## config.mk

```make
export PLATFORM = ihp-sg13g2
export DESIGN_NAME = al422_bam_row_reader
export DESIGN_NICKNAME = d
export VERILOG_FILES = /design/src/rtl/al422_bam_pkg.sv /design/src/rtl/al422_bam_row_reader_slot_assembler.sv /design/src/rtl/al422_bam_row_reader.sv
export SDC_FILE = /design/constraint.sdc
export NUM_CORES = 1
export LEC_CHECK = 0
export CORE_ASPECT_RATIO = 0.75
export CORE_UTILIZATION = 30
export DETAILED_ROUTE_END_ITERATION = 7
export DONT_BUFFER_PORTS = 1
export HOLD_SLACK_MARGIN = 0.12
export PLACE_DENSITY = 0.52
export RECOVER_POWER = 50
export SLEW_MARGIN = 40
export SYNTH_ARGS = -nofsm -noshare
export SYNTH_HDL_FRONTEND = slang
export SYNTH_SLANG_ARGS = --single-unit
```

## constraint.sdc

```tcl
create_clock -name in_clk -period 1.3 [get_ports in_clk]
set_clock_uncertainty 0.05 [all_clocks]
set_input_delay 0.325 -clock in_clk [delete_from_list [all_inputs] [get_ports in_clk]]
set_output_delay 0.325 -clock in_clk [all_outputs]
set_load 0.05 [all_outputs]
```

## src/rtl/al422_bam_pkg.sv

```systemverilog
// Shared definitions for the AL422 BAM row reader.
// Optional build macro: AL422_BAM_BGR_EN selects B,G,R byte order per lane
// in the FIFO; the default build expects R,G,B.
package al422_bam_pkg;

  // Bit position of each colour inside one {B,G,R} lane of rgb_out.
  localparam int RGB_R = 0;
  localparam int RGB_G = 1;
  localparam int RGB_B = 2;

  // One byte per colour per lane for every pixel.
  function automatic int slots_per_pixel(input int channels);
    return 3 * channels;
  endfunction

  // FIFO bytes consumed by one full row.
  function automatic int total_reads(input int pixels, input int channels);
    return pixels * slots_per_pixel(channels);
  endfunction

  // Map a slot (lane base + colour index within the lane) to its bit in the
  // assembled pixel word. The FIFO byte order decides which colour a slot
  // carries. The rgb_out layout itself never changes.
  function automatic int slot_bit_pos(input int lane_base, input int color_idx);
    int colour;
`ifdef AL422_BAM_BGR_EN
    colour = (color_idx == 0) ? RGB_B : ((color_idx == 1) ? RGB_G : RGB_R);
`else
    colour = (color_idx == 0) ? RGB_R : ((color_idx == 1) ? RGB_G : RGB_B);
`endif
    return lane_base + colour;
  endfunction

endpackage

```

## src/rtl/al422_bam_row_reader_slot_assembler.sv

```systemverilog
// Serial-to-parallel collector for one BAM bit plane.
// One bit arrives per capture_en cycle, in FIFO slot order. After the last
// slot of a pixel, the full word is published on pixel_word, and this word
// includes the bit captured on that same edge. pixel_complete is
// combinational and marks the edge that captures the last slot.
// Byte order follows AL422_BAM_BGR_EN (see al422_bam_pkg).
module al422_bam_slot_assembler
  import al422_bam_pkg::*;
#(
  parameter int SLOTS = 6
) (
  input  logic             in_clk,
  input  logic             in_nrst,
  input  logic             clear,
  input  logic             capture_en,
  input  logic             bit_in,
  output logic [SLOTS-1:0] pixel_word,
  output logic             pixel_complete
);

  localparam int SLOT_W = (SLOTS > 1) ? $clog2(SLOTS) : 1;

  logic [SLOT_W-1:0] slot_cnt;
  logic [SLOT_W-1:0] lane_base;
  logic [1:0]        color_idx;
  logic [SLOTS-1:0]  bits_q;
  logic [SLOTS-1:0]  bits_next;
  logic [SLOT_W-1:0] bit_pos;
  logic              last_slot;

  // Place the incoming bit at its colour position within the partial word.
  always_comb begin
    bit_pos            = SLOT_W'(slot_bit_pos(int'(lane_base), int'(color_idx)));
    bits_next          = bits_q;
    bits_next[bit_pos] = bit_in;
    last_slot          = (slot_cnt == SLOT_W'(SLOTS - 1));
    pixel_complete     = capture_en & last_slot;
  end

  // Slot counter walks lanes and colours, and wraps after the last slot.
  // Clearing does not touch pixel_word, so the output holds between rows.
  always_ff @(posedge in_clk or negedge in_nrst) begin
    if (!in_nrst) begin
      slot_cnt   <= '0;
      lane_base  <= '0;
      color_idx  <= '0;
      bits_q     <= '0;
      pixel_word <= '0;
    end else if (clear) begin
      slot_cnt  <= '0;
      lane_base <= '0;
      color_idx <= '0;
      bits_q    <= '0;
    end else if (capture_en) begin
      bits_q <= bits_next;
      if (last_slot) begin
        slot_cnt   <= '0;
        lane_base  <= '0;
        color_idx  <= '0;
        pixel_word <= bits_next;
      end else begin
        slot_cnt <= slot_cnt + SLOT_W'(1);
        if (color_idx == 2'd2) begin
          color_idx <= 2'd0;
          lane_base <= lane_base + SLOT_W'(3);
        end else begin
          color_idx <= color_idx + 2'd1;
        end
      end
    end
  end

endmodule

```

## src/rtl/al422_bam_row_reader.sv

```systemverilog
// AL422 BAM row reader: reads one row of pixel bytes from the AL422 FIFO and
// slices out one BAM bit plane. It drives CHANNELS parallel RGB lanes, with
// one led_clk strobe per pixel.
// Optional build macro: AL422_BAM_BGR_EN (B,G,R byte order per lane).
//
// Handshake: the sequencer raises start. The request is accepted on an edge
// where busy=0, and start is ignored while busy=1. busy stays high until the
// edge that captures the last slot of the last pixel. row_done then rises
// and stays high until the next accept. The final led_clk pulse follows one
// edge after busy falls.
//
// Timeline for accept edge E0: al422_re is low for TOTAL cycles, E0..E0+TOTAL.
// The FIFO drives byte i during the cycle after E(i+1). data_buf registers it
// at E(i+2), and the slot is captured at E(i+3).
module al422_bam_row_reader
  import al422_bam_pkg::*;
#(
  parameter int PIXEL_COUNT = 64,
  parameter int CHANNELS    = 2,
  parameter int COLOR_BITS  = 8,
  parameter int BITIDX_W    = $clog2(COLOR_BITS)
) (
  input  logic                  in_clk,
  input  logic                  in_nrst,
  input  logic [COLOR_BITS-1:0] in_data,
  input  logic [BITIDX_W-1:0]   bit_index,
  input  logic                  start,
  input  logic                  from_zero_address,
  output logic [3*CHANNELS-1:0] rgb_out,
  output logic                  led_clk,
  output logic                  al422_re,
  output logic                  al422_nrst,
  output logic                  busy,
  output logic                  row_done
);

  localparam int SLOTS = slots_per_pixel(CHANNELS);
  localparam int TOTAL = total_reads(PIXEL_COUNT, CHANNELS);
  localparam int REQ_W = $clog2(TOTAL + 1);
  localparam int PIX_W = $clog2(PIXEL_COUNT);

  logic [COLOR_BITS-1:0] data_buf;
  logic [COLOR_BITS-1:0] data_shifted;
  logic [BITIDX_W-1:0]   bit_index_l;
  logic [REQ_W-1:0]      req_cnt;
  logic [PIX_W-1:0]      pix_cnt;
  logic                  rd_d1;
  logic                  rd_d2;
  logic                  led_pend;
  logic                  accept;
  logic                  capture_en;
  logic                  capture_bit;
  logic                  last_pixel;
  logic [SLOTS-1:0]      pixel_word;
  logic                  pixel_complete;

  // Accept decode and bit-plane select. An index past the byte shifts the
  // byte out completely, so the extracted bit is 0.
  always_comb begin
    accept       = start & ~busy;
    capture_en   = rd_d2 & busy;
    data_shifted = data_buf >> bit_index_l;
    capture_bit  = data_shifted[0];
    last_pixel   = (pix_cnt == PIX_W'(PIXEL_COUNT - 1));
  end

  // Register the FIFO data bus every cycle.
  always_ff @(posedge in_clk or negedge in_nrst) begin
    if (!in_nrst) data_buf <= '0;
    else          data_buf <= in_data;
  end

  // Row control: accept, AL422 read enable and rewind, request counting,
  // and end of row.
  always_ff @(posedge in_clk or negedge in_nrst) begin
    if (!in_nrst) begin
      busy        <= 1'b0;
      row_done    <= 1'b0;
      al422_re    <= 1'b1;
      al422_nrst  <= 1'b1;
      bit_index_l <= '0;
      req_cnt     <= '0;
    end else if (accept) begin
      busy        <= 1'b1;
      row_done    <= 1'b0;
      al422_re    <= 1'b0;
      al422_nrst  <= ~from_zero_address;
      bit_index_l <= bit_index;
      req_cnt     <= '0;
    end else begin
      al422_nrst <= 1'b1;
      if (!al422_re) begin
        req_cnt <= req_cnt + REQ_W'(1);
        if (req_cnt == REQ_W'(TOTAL - 1)) al422_re <= 1'b1;
      end
      if (pixel_complete && last_pixel) begin
        busy     <= 1'b0;
        row_done <= 1'b1;
      end
    end
  end

  // Delay the read window by two cycles (FIFO latency + data_buf) to form the capture window.
  always_ff @(posedge in_clk or negedge in_nrst) begin
    if (!in_nrst) begin
      rd_d1 <= 1'b0;
      rd_d2 <= 1'b0;
    end else begin
      rd_d1 <= ~al422_re;
      rd_d2 <= rd_d1;
    end
  end

  // Pixel counter: advances on each completed pixel and wraps after the last.
  always_ff @(posedge in_clk or negedge in_nrst) begin
    if (!in_nrst) begin
      pix_cnt <= '0;
    end else if (accept) begin
      pix_cnt <= '0;
    end else if (pixel_complete) begin
      pix_cnt <= last_pixel ? '0 : pix_cnt + PIX_W'(1);
    end
  end

  // led_clk rises one edge after the pixel word updates and lasts one cycle.
  always_ff @(posedge in_clk or negedge in_nrst) begin
    if (!in_nrst) begin
      led_pend <= 1'b0;
      led_clk  <= 1'b0;
    end else begin
      led_pend <= pixel_complete;
      led_clk  <= led_pend;
    end
  end

  al422_bam_slot_assembler #(
    .SLOTS(SLOTS)
  ) u_slot_assembler (
    .in_clk        (in_clk),
    .in_nrst       (in_nrst),
    .clear         (accept),
    .capture_en    (capture_en),
    .bit_in        (capture_bit),
    .pixel_word    (pixel_word),
    .pixel_complete(pixel_complete)
  );

  assign rgb_out = pixel_word;

endmodule

```

==> results of run 1 <==
==> stage by stage <==
step	area, sq um	total power, mW	utilization	setup WS [ns]
after global placement	4580	4.361	0.3169	0.1152
after floorplan	4541	4.160	-	0.02608
after global routing	4935	5.581	0.3415	0.03136
after detailed placement	4580	4.380	0.3169	0.1263
after CTS	4917	5.319	0.3402	0.1116
final	4935	5.292	0.3415	0.1571
==> layout make-up <==
| class | instances | share of cell area |
|---|---|---|
| Clock inverter | 2 | 0.002206 |
| Inverter | 14 | 0.01838 |
| Sequential cell | 54 | 0.5360 |
| Clock buffer | 9 | 0.04301 |
| Timing Repair Buffer | 28 | 0.06103 |
| Multi-Input combinational cell | 162 | 0.3393 |
==> cell usage after synthesis <==
library cell	n
xnor2_1	8
nor2_1	28
buf_8	1
or3_2	1
inv_2	1
nor2b_1	5
or4_1	2
buf_1	6
nor3_1	6
buf_2	2
a22oi_1	14
xor2_1	10
nand2_2	2
nand4_1	6
nand2_1	14
inv_1	12
a21o_1	5
a21oi_1	8
nand3_1	6
mux2_1	7
or2_1	4
buf_16	1
mux4_1	1
dfrbpq_1	54
inv_8	1
nand3b_1	1
o21ai_1	19
nand2b_1	1
nor4_2	1
and2_1	13
==> layer usage <==
layer   GRT usage  vias to the layer above  share of wire
Metal4          0                        0         0.0090
Metal3    0.06848                       16           0.47
Metal2    0.09339                      759           0.52
Metal1          -                      921              -
Metal5          0                        -              0
==> kinds of logic (layout without fill, tap and decap cells) <==
family,after synthesis,in the layout,share of synthesized area
muxes,8,8,0.03636
AOI/OAI and AO/OA,46,46,0.1014
buffers and inverters,24,53,0.04875
DFF,54,54,0.5826
xor gates and xnor gates,18,18,0.05754
and+or+nand+nor,90,90,0.1734
==> what timing repair did <==
action / in CTS / in global routing
hold endpoints to repair: 7 / 1
hold buffers: 7 / 1
resized for setup: 0 / 1
endpoints found under the setup margin: 0 / 1
==> power by group through the flow <==
stage | registers, mW | clock network, mW | logic (mW)
after global routing | 3.42 | 1.00 | 1.16
after global placement | 3.38 | 0 | 0.981
after detailed placement | 3.39 | 0 | 0.994
after CTS | 3.37 | 0.941 | 1.01
after floorplan | 3.27 | 0 | 0.892
final | 3.36 | 0.918 | 1.02
==> final timing paths <==
path	start	to	slack, ns	depth (start not counted)
setup / recovery	u_slot_assembler.lane_base[0]	u_slot_assembler.bits_q[4]	0.16	6
hold / removal	led_pend	led_clk	0.14	0
setup reg to reg	u_slot_assembler.lane_base[0]	u_slot_assembler.bits_q[4]	0.16	6
hold reg to reg	led_pend	led_clk	0.14	0
max in group asynchronous	in_nrst	u_slot_assembler.lane_base[0]	0.96	0
min in group asynchronous	in_nrst	data_buf[2]	0.20	0
==> state kept, by name, summed over array words and instances (netlist names) <==
register                     cells
u_slot_assembler.color_idx       2
rd_d1                            1
u_slot_assembler.slot_cnt        3
req_cnt                          9
u_slot_assembler.pixel_word      6
led_clk                          1
busy                             1
data_buf                         8
al422_nrst                       1
led_pend                         1
u_slot_assembler.lane_base       3
row_done                         1
al422_re                         1
pix_cnt                          6
u_slot_assembler.bits_q          6
bit_index_l                      3
rd_d2                            1
==> critical path: stages (launching register included) <==
cell and delay [ns]:
dfrbpq_1 0.23, buf_1 0.12, nor3_1 0.11, a22oi_1 0.09
o21ai_1 0.18, nor2b_1 0.14, a21o_1 0.09
==> summary.md, run 1 <==
| Metric | Value |
|---|---|
| Status | finished clean |
| Final slew viol count | 0 |
| Clock Sinks | 54 |
| CP endpoint kind | register |
| Syn Nets | 255 |
| Sequential cell area | 2645 sq um |
| Largest net degree at the start of global routing | 55 |
| Worst-path clk slew | ~0.030 ns |
| Ant diodes | 0 |
| Tapcell Cnt | 0 |
| Share of cells above drive strength 1 | 0.07807 |
| Antenna violations before repair | 0 |
| Core Region | 14450 sq um |
| Final hold vios | 0 |
| Max cap viols | 0 |
| Post-Synthesis Cells | 240 |
| Die area | between 20000 and 30000 sq um |
| Slew @ Worst Pin | 0.2511 ns |
| Slew headroom | 0.8998 |
| Sequential element share of the synthesized area | 0.5826 |
| H-tree Lvls | 3 |
| Multi-input gate area | 1675 sq um |
| Die height | 141.6 um |
| Worst EP required | 1.31 ns |
| Power per cell area | 1072 nW/um^2 |
| Synth unique cells | 30 |
| WL final | approximately 7000 um |
| # rows | 27 |
| Mapped cell area | 4541 sq um |
| Most common cell after layout, fill and taps aside | dfrbpq_1 |
| Port Buf Inserts | 0 |
| Period utilization | 0.8791 |
| Power share of the combinational group | 0.192 |
| Die width | between 150 and 200 um |
| Fin Setup TNS | 0 ns |
| Hold Crit Class | register to register |
| Critical path fanouts, max | 7 |
| CTS Root Buffer Type | buf_8 |
| Yosys synthesis warning count | 1 |
| Peak supply drop | 6481 uV |
| Gr usage total | 0.03983 |
| First-pass GRT wire length | 11300 um |
| Switching part of the total | 0.2558 |
| CP Data Arrival Time | 1.15 ns |
| WL/cell | 25.52 um |
| Non-filler cells, final | 269 |
| Post-synthesis register bit count | 54 |
| Max-fanout violation count | 0 |
| Metal2 Routed Length | 3561 um |
| Placed insts | 250 |
| Growth of design area from synthesis to finish | 8.670% |
| Sequential group share of total power | 0.634 |
| CP startpoint kind | register |
| Clock buffer count from CTS | 9 |
| Leak Pwr | 621.8 nW |
| Max Fclk | 875.0 MHz |
| Worst skew pair latency | 0.17 ns |
| Hold WS | 0.1425 ns |
| DRC Markers | 0 |
| Post-synth top area share | 0.5826 |
| Drt initial violations | 117 |
| Fillers | between 900 and 1000 |
| Final setup violation count | 0 |
| Clock power frac | 0.173 |
| CTS tree | built |
| Avg Cell Area, Syn | 18.92 sq um |
| WL Metal3 | 3241 um |
| Metal4 WL post-DR | 62 um |
| Area contributors post-synth | dfrbpq_1 (58%), nor2_1 (4.5%), o21ai_1 (3.8%) |
| Drt first pass iters | 4 |
| Global route overflow | 0 |
| Commonest cells after routing, fill and taps aside | dfrbpq_1 (54), nor2_1 (28), o21ai_1 (19) |
| NumNets Final | around 280 |
| DR vias/cell | 6.305 |
| Ports | 26 |
| NetSw | roughly 1.4 mW |
| GP Congestion | roughly 0.52 |
| Total number of vias | roughly 1700 |
| Postcts setup bufs | 0 |
| Internal Power | 3.938 mW |
| DP HPWL | between 4000 and 5000 um |
| Leading area contributor after synthesis | dfrbpq_1 |
| RSZ-0062 raised after global routing | false |
| Initial Utilization | 0.3142 |
| Vias in the first global route | 1796 |
| Final worst path period need | 1.143 ns |
| Buffer depth of the longest clock path | 2 |
| Setup CP Type | register to register |
| Routed Antenna Nets | 0 |
No activity file was read; power rests on OpenSTA's default activity.
==> run 2: changes to the inputs <==
- BUFFER_PORTS_ARGS: unset -> -buffer_cell sg13g2_buf_2
- DONT_BUFFER_PORTS: 1 -> unset
- PLACE_DENSITY: 0.52 -> 0.54
==> run 2 against run 1 <==
  * Global-route usage rose by 0.24 points
  * First-iteration DRC count fell by 30%
  * Cell area rose by 4.6%
  * Worst setup slack got worse by 0.0032 ns
  * Critical path depth did not move
  * Fmax fell by 0.28%
  * Die area did not move
  * Sequential power fell by 5%
  * Register-to-register slack barely moved
  * Utilization rose by 1.6 points
  * Combinational power rose by 27%
  * Sequential share of layout area fell by 2.4 points
==> summary.md, run 2 (synthesized netlist as in run 1, its figures left out) <==
| Metric | Value |
|---|---|
| Vias in the first global route | 2019 (+12%) |
| Growth of design area from synthesis to finish | 13.70% |
| Max-fanout violation count | 0 (unchanged) |
| CTS Root Buffer Type | buf_8 |
| Hold Crit Class | register to register |
| Clock power frac | 0.166 (-0.007) |
| GR Layer Usage Metal2 | 0.09156 (-0.001831) |
| Buffer depth of the longest clock path | 2 (unchanged) |
| Final worst path period need | 1.146 ns (+0.003235 ns) |
| Ports | 26 (unchanged) |
| Final core utilization | 0.3573 (+0.01582) |
| Routed Antenna Nets | 0 (unchanged) |
| GR Layer Usage Metal4 | 0 (unchanged) |
| Die area | 25070 sq um (unchanged) |
| WL final | 7105 um (+3.5%) |
| CP startpoint kind | register |
| Die height | 141.6 um (unchanged) |
| Grt Metal3 use | 0.07824 (+0.009763) |
| H-tree Lvls | 3 (unchanged) |
| RSZ-0062 raised after global routing | false |
| Critical path fanouts, max | 4 (-3) |
| Status | finished clean |
| Die width | 177.1 um (unchanged) |
| CP Data Arrival Time | 1.13 ns (-0.02 ns) |
| DR vias/cell | 6.023 (-4.5%) |
| Clock Sinks | 54 (unchanged) |
| Most common cell after layout, fill and taps aside | dfrbpq_1 |
| Largest register FFs | 9 (unchanged) |
| Placed Area | 4941 sq um (+7.9%) |
| WL Metal3 | 3771 um (+16%) |
| DP HPWL | 5387 um (+14%) |
| Initial Utilization | 0.3142 (unchanged) |
| Worst skew pair latency | 0.17 ns (about the same) |
| Share of cells above drive strength 1 | 0.1447 (+0.06667) |
| Max Fclk | 872.5 MHz (-0.28%) |
| Internal Power | 4.000 mW (+1.6%) |
| Antenna violations before repair | 0 (unchanged) |
| Power Total | 5.381 mW (+1.7%) |
| Gr busiest metal | Metal2 |
| Tapcell Cnt | 0 (unchanged) |
| NetSw | 1.380 mW (+1.9%) |
| Power per cell area | 1042 nW/um^2 (-2.8%) |
| Slew @ Worst Pin | 0.2168 ns (-0.03439 ns) |
| Largest regs | req_cnt (9), data_buf (8) |
| Gr usage total | 0.04222 (+0.002387) |
| Port Buf Inserts | 25 (+25) |
| CTS tree | built |
| Hold WS | 0.1423 ns (-0.0001220 ns) |
| Period utilization | 0.8816 (+0.002488) |
| Peak supply drop | 8451 uV (+30%) |
| Metal2 Routed Length | 3232 um (-9.2%) |
| Core Region | 14450 sq um (unchanged) |
| Leak Pwr | 605.8 nW (-2.6%) |
| WL/cell | 23.37 um (-8.4%) |
| CP endpoint kind | register |
| Design area | 5164 sq um (+4.6%) |
| Clock buffer count from CTS | 9 (unchanged) |
| Metal4 WL post-DR | 102 um (+65%) |
| Total number of vias | 1831 (+8.0%) |
| Power share of the combinational group | 0.241 (+0.049) |
| Final setup violation count | 0 (unchanged) |
| Drt first pass iters | 4 (unchanged) |
| Final slew viol count | 0 (unchanged) |
| Top reg by flops | req_cnt |
| Worst EP required | 1.28 ns (-0.03 ns) |
| First-pass GRT wire length | 12020 um (+6.4%) |
| Final hold vios | 0 (unchanged) |
| Global route overflow | 0 (unchanged) |
| Ant diodes | 0 (unchanged) |
| Max cap viols | 0 (unchanged) |
| Setup CP Type | register to register |
| Worst-path clk slew | 0.03 ns (about the same) |
| Switching part of the total | 0.2565 (+0.0006361) |
| NumNets Final | 319 (+12%) |
| Slew headroom | 0.9136 (+0.01371) |
| DRC Markers | 0 (unchanged) |
| Drt initial violations | 82 (-30%) |
| GP Congestion | 0.5046 (-2.2%) |
| Fin Setup TNS | 0 ns (unchanged) |
| # rows | 27 (unchanged) |
| Largest net degree at the start of global routing | 9 (-84%) |
| Sequential group share of total power | 0.593 (-0.041) |
| Commonest cells after routing, fill and taps aside | dfrbpq_1 (54), buf_1 (35), nor2_1 (28) |
==> run 2: cell types whose count changed in the layout (fill, tap and decap cells not counted) <==
cell,before,now
buf_1,14,35
or2_1,4,3
buf_4,0,1
dlygate4sd3_1,8,0
buf_2,5,26
or2_2,0,1
==> run 2: final timing paths <==
check / to / slack, ns / cells after the start / startpoint
max: u_slot_assembler.lane_base[1] / 0.15 / 6 / u_slot_assembler.slot_cnt[2]
min: rd_d2 / 0.14 / 0 / rd_d1
max reg2reg: u_slot_assembler.lane_base[1] / 0.15 / 6 / u_slot_assembler.slot_cnt[2]
min reg2reg: rd_d2 / 0.14 / 0 / rd_d1
max in group asynchronous: u_slot_assembler.bits_q[5] / 0.33 / 3 / in_nrst
min in group asynchronous: u_slot_assembler.bits_q[4] / 0.38 / 1 / in_nrst
==> run 2: cell type report <==
class                           instances  area (sq um)
Timing Repair Buffer                   63         528.0
Clock buffer                            9         212.3
Sequential cell                        54          2645
Fill cell                             922          9288
Clock inverter                          2         10.89
Inverter                               14         90.72
Multi-Input combinational cell        162          1677
==> run 2: through the flow <==
step / setup slack (ns) / instances
2_1_floorplan: 0.02608 / 240
3_3_place_gp: 0.1169 / 291
3_5_place_dp: 0.1198 / 291
4_1_cts: 0.1081 / 302
5_1_grt: 0.01003 / 304
6_report: 0.1539 / 304
==> run 2: routing by layer <==
| layer | part of all wire | vias up |
|---|---|---|
| Metal5 | 0 | - |
| Metal4 | 0.014 | 0 |
| Metal3 | 0.53 | 14 |
| Metal2 | 0.45 | 827 |
| Metal1 | - | 990 |
==> run 2: power by group through the flow <==
stage                     sequential (mW)  clock, mW  combinational [mW]
after global routing                 3.25      0.995                1.45
after detailed placement             3.22          0                1.28
after CTS                            3.19      0.922                1.30
after floorplan                      3.27          0               0.892
final                                3.19      0.893                1.30
after global placement               3.21          0                1.27
==> run 2: critical path: stages, from the launching register on <==
cell      delay [ns]
dfrbpq_1        0.20
nand3b_1        0.17
buf_1           0.13
a21oi_1         0.14
o21ai_1         0.10
xor2_1          0.11
nor3_1          0.10
==> run 2: what timing repair did <==
action,in CTS,in global routing
setup endpoints to repair,0,3
gates resized for setup,0,3
endpoints found under the hold margin,0,0
hold buffers,0,0
setup buffers,0,2
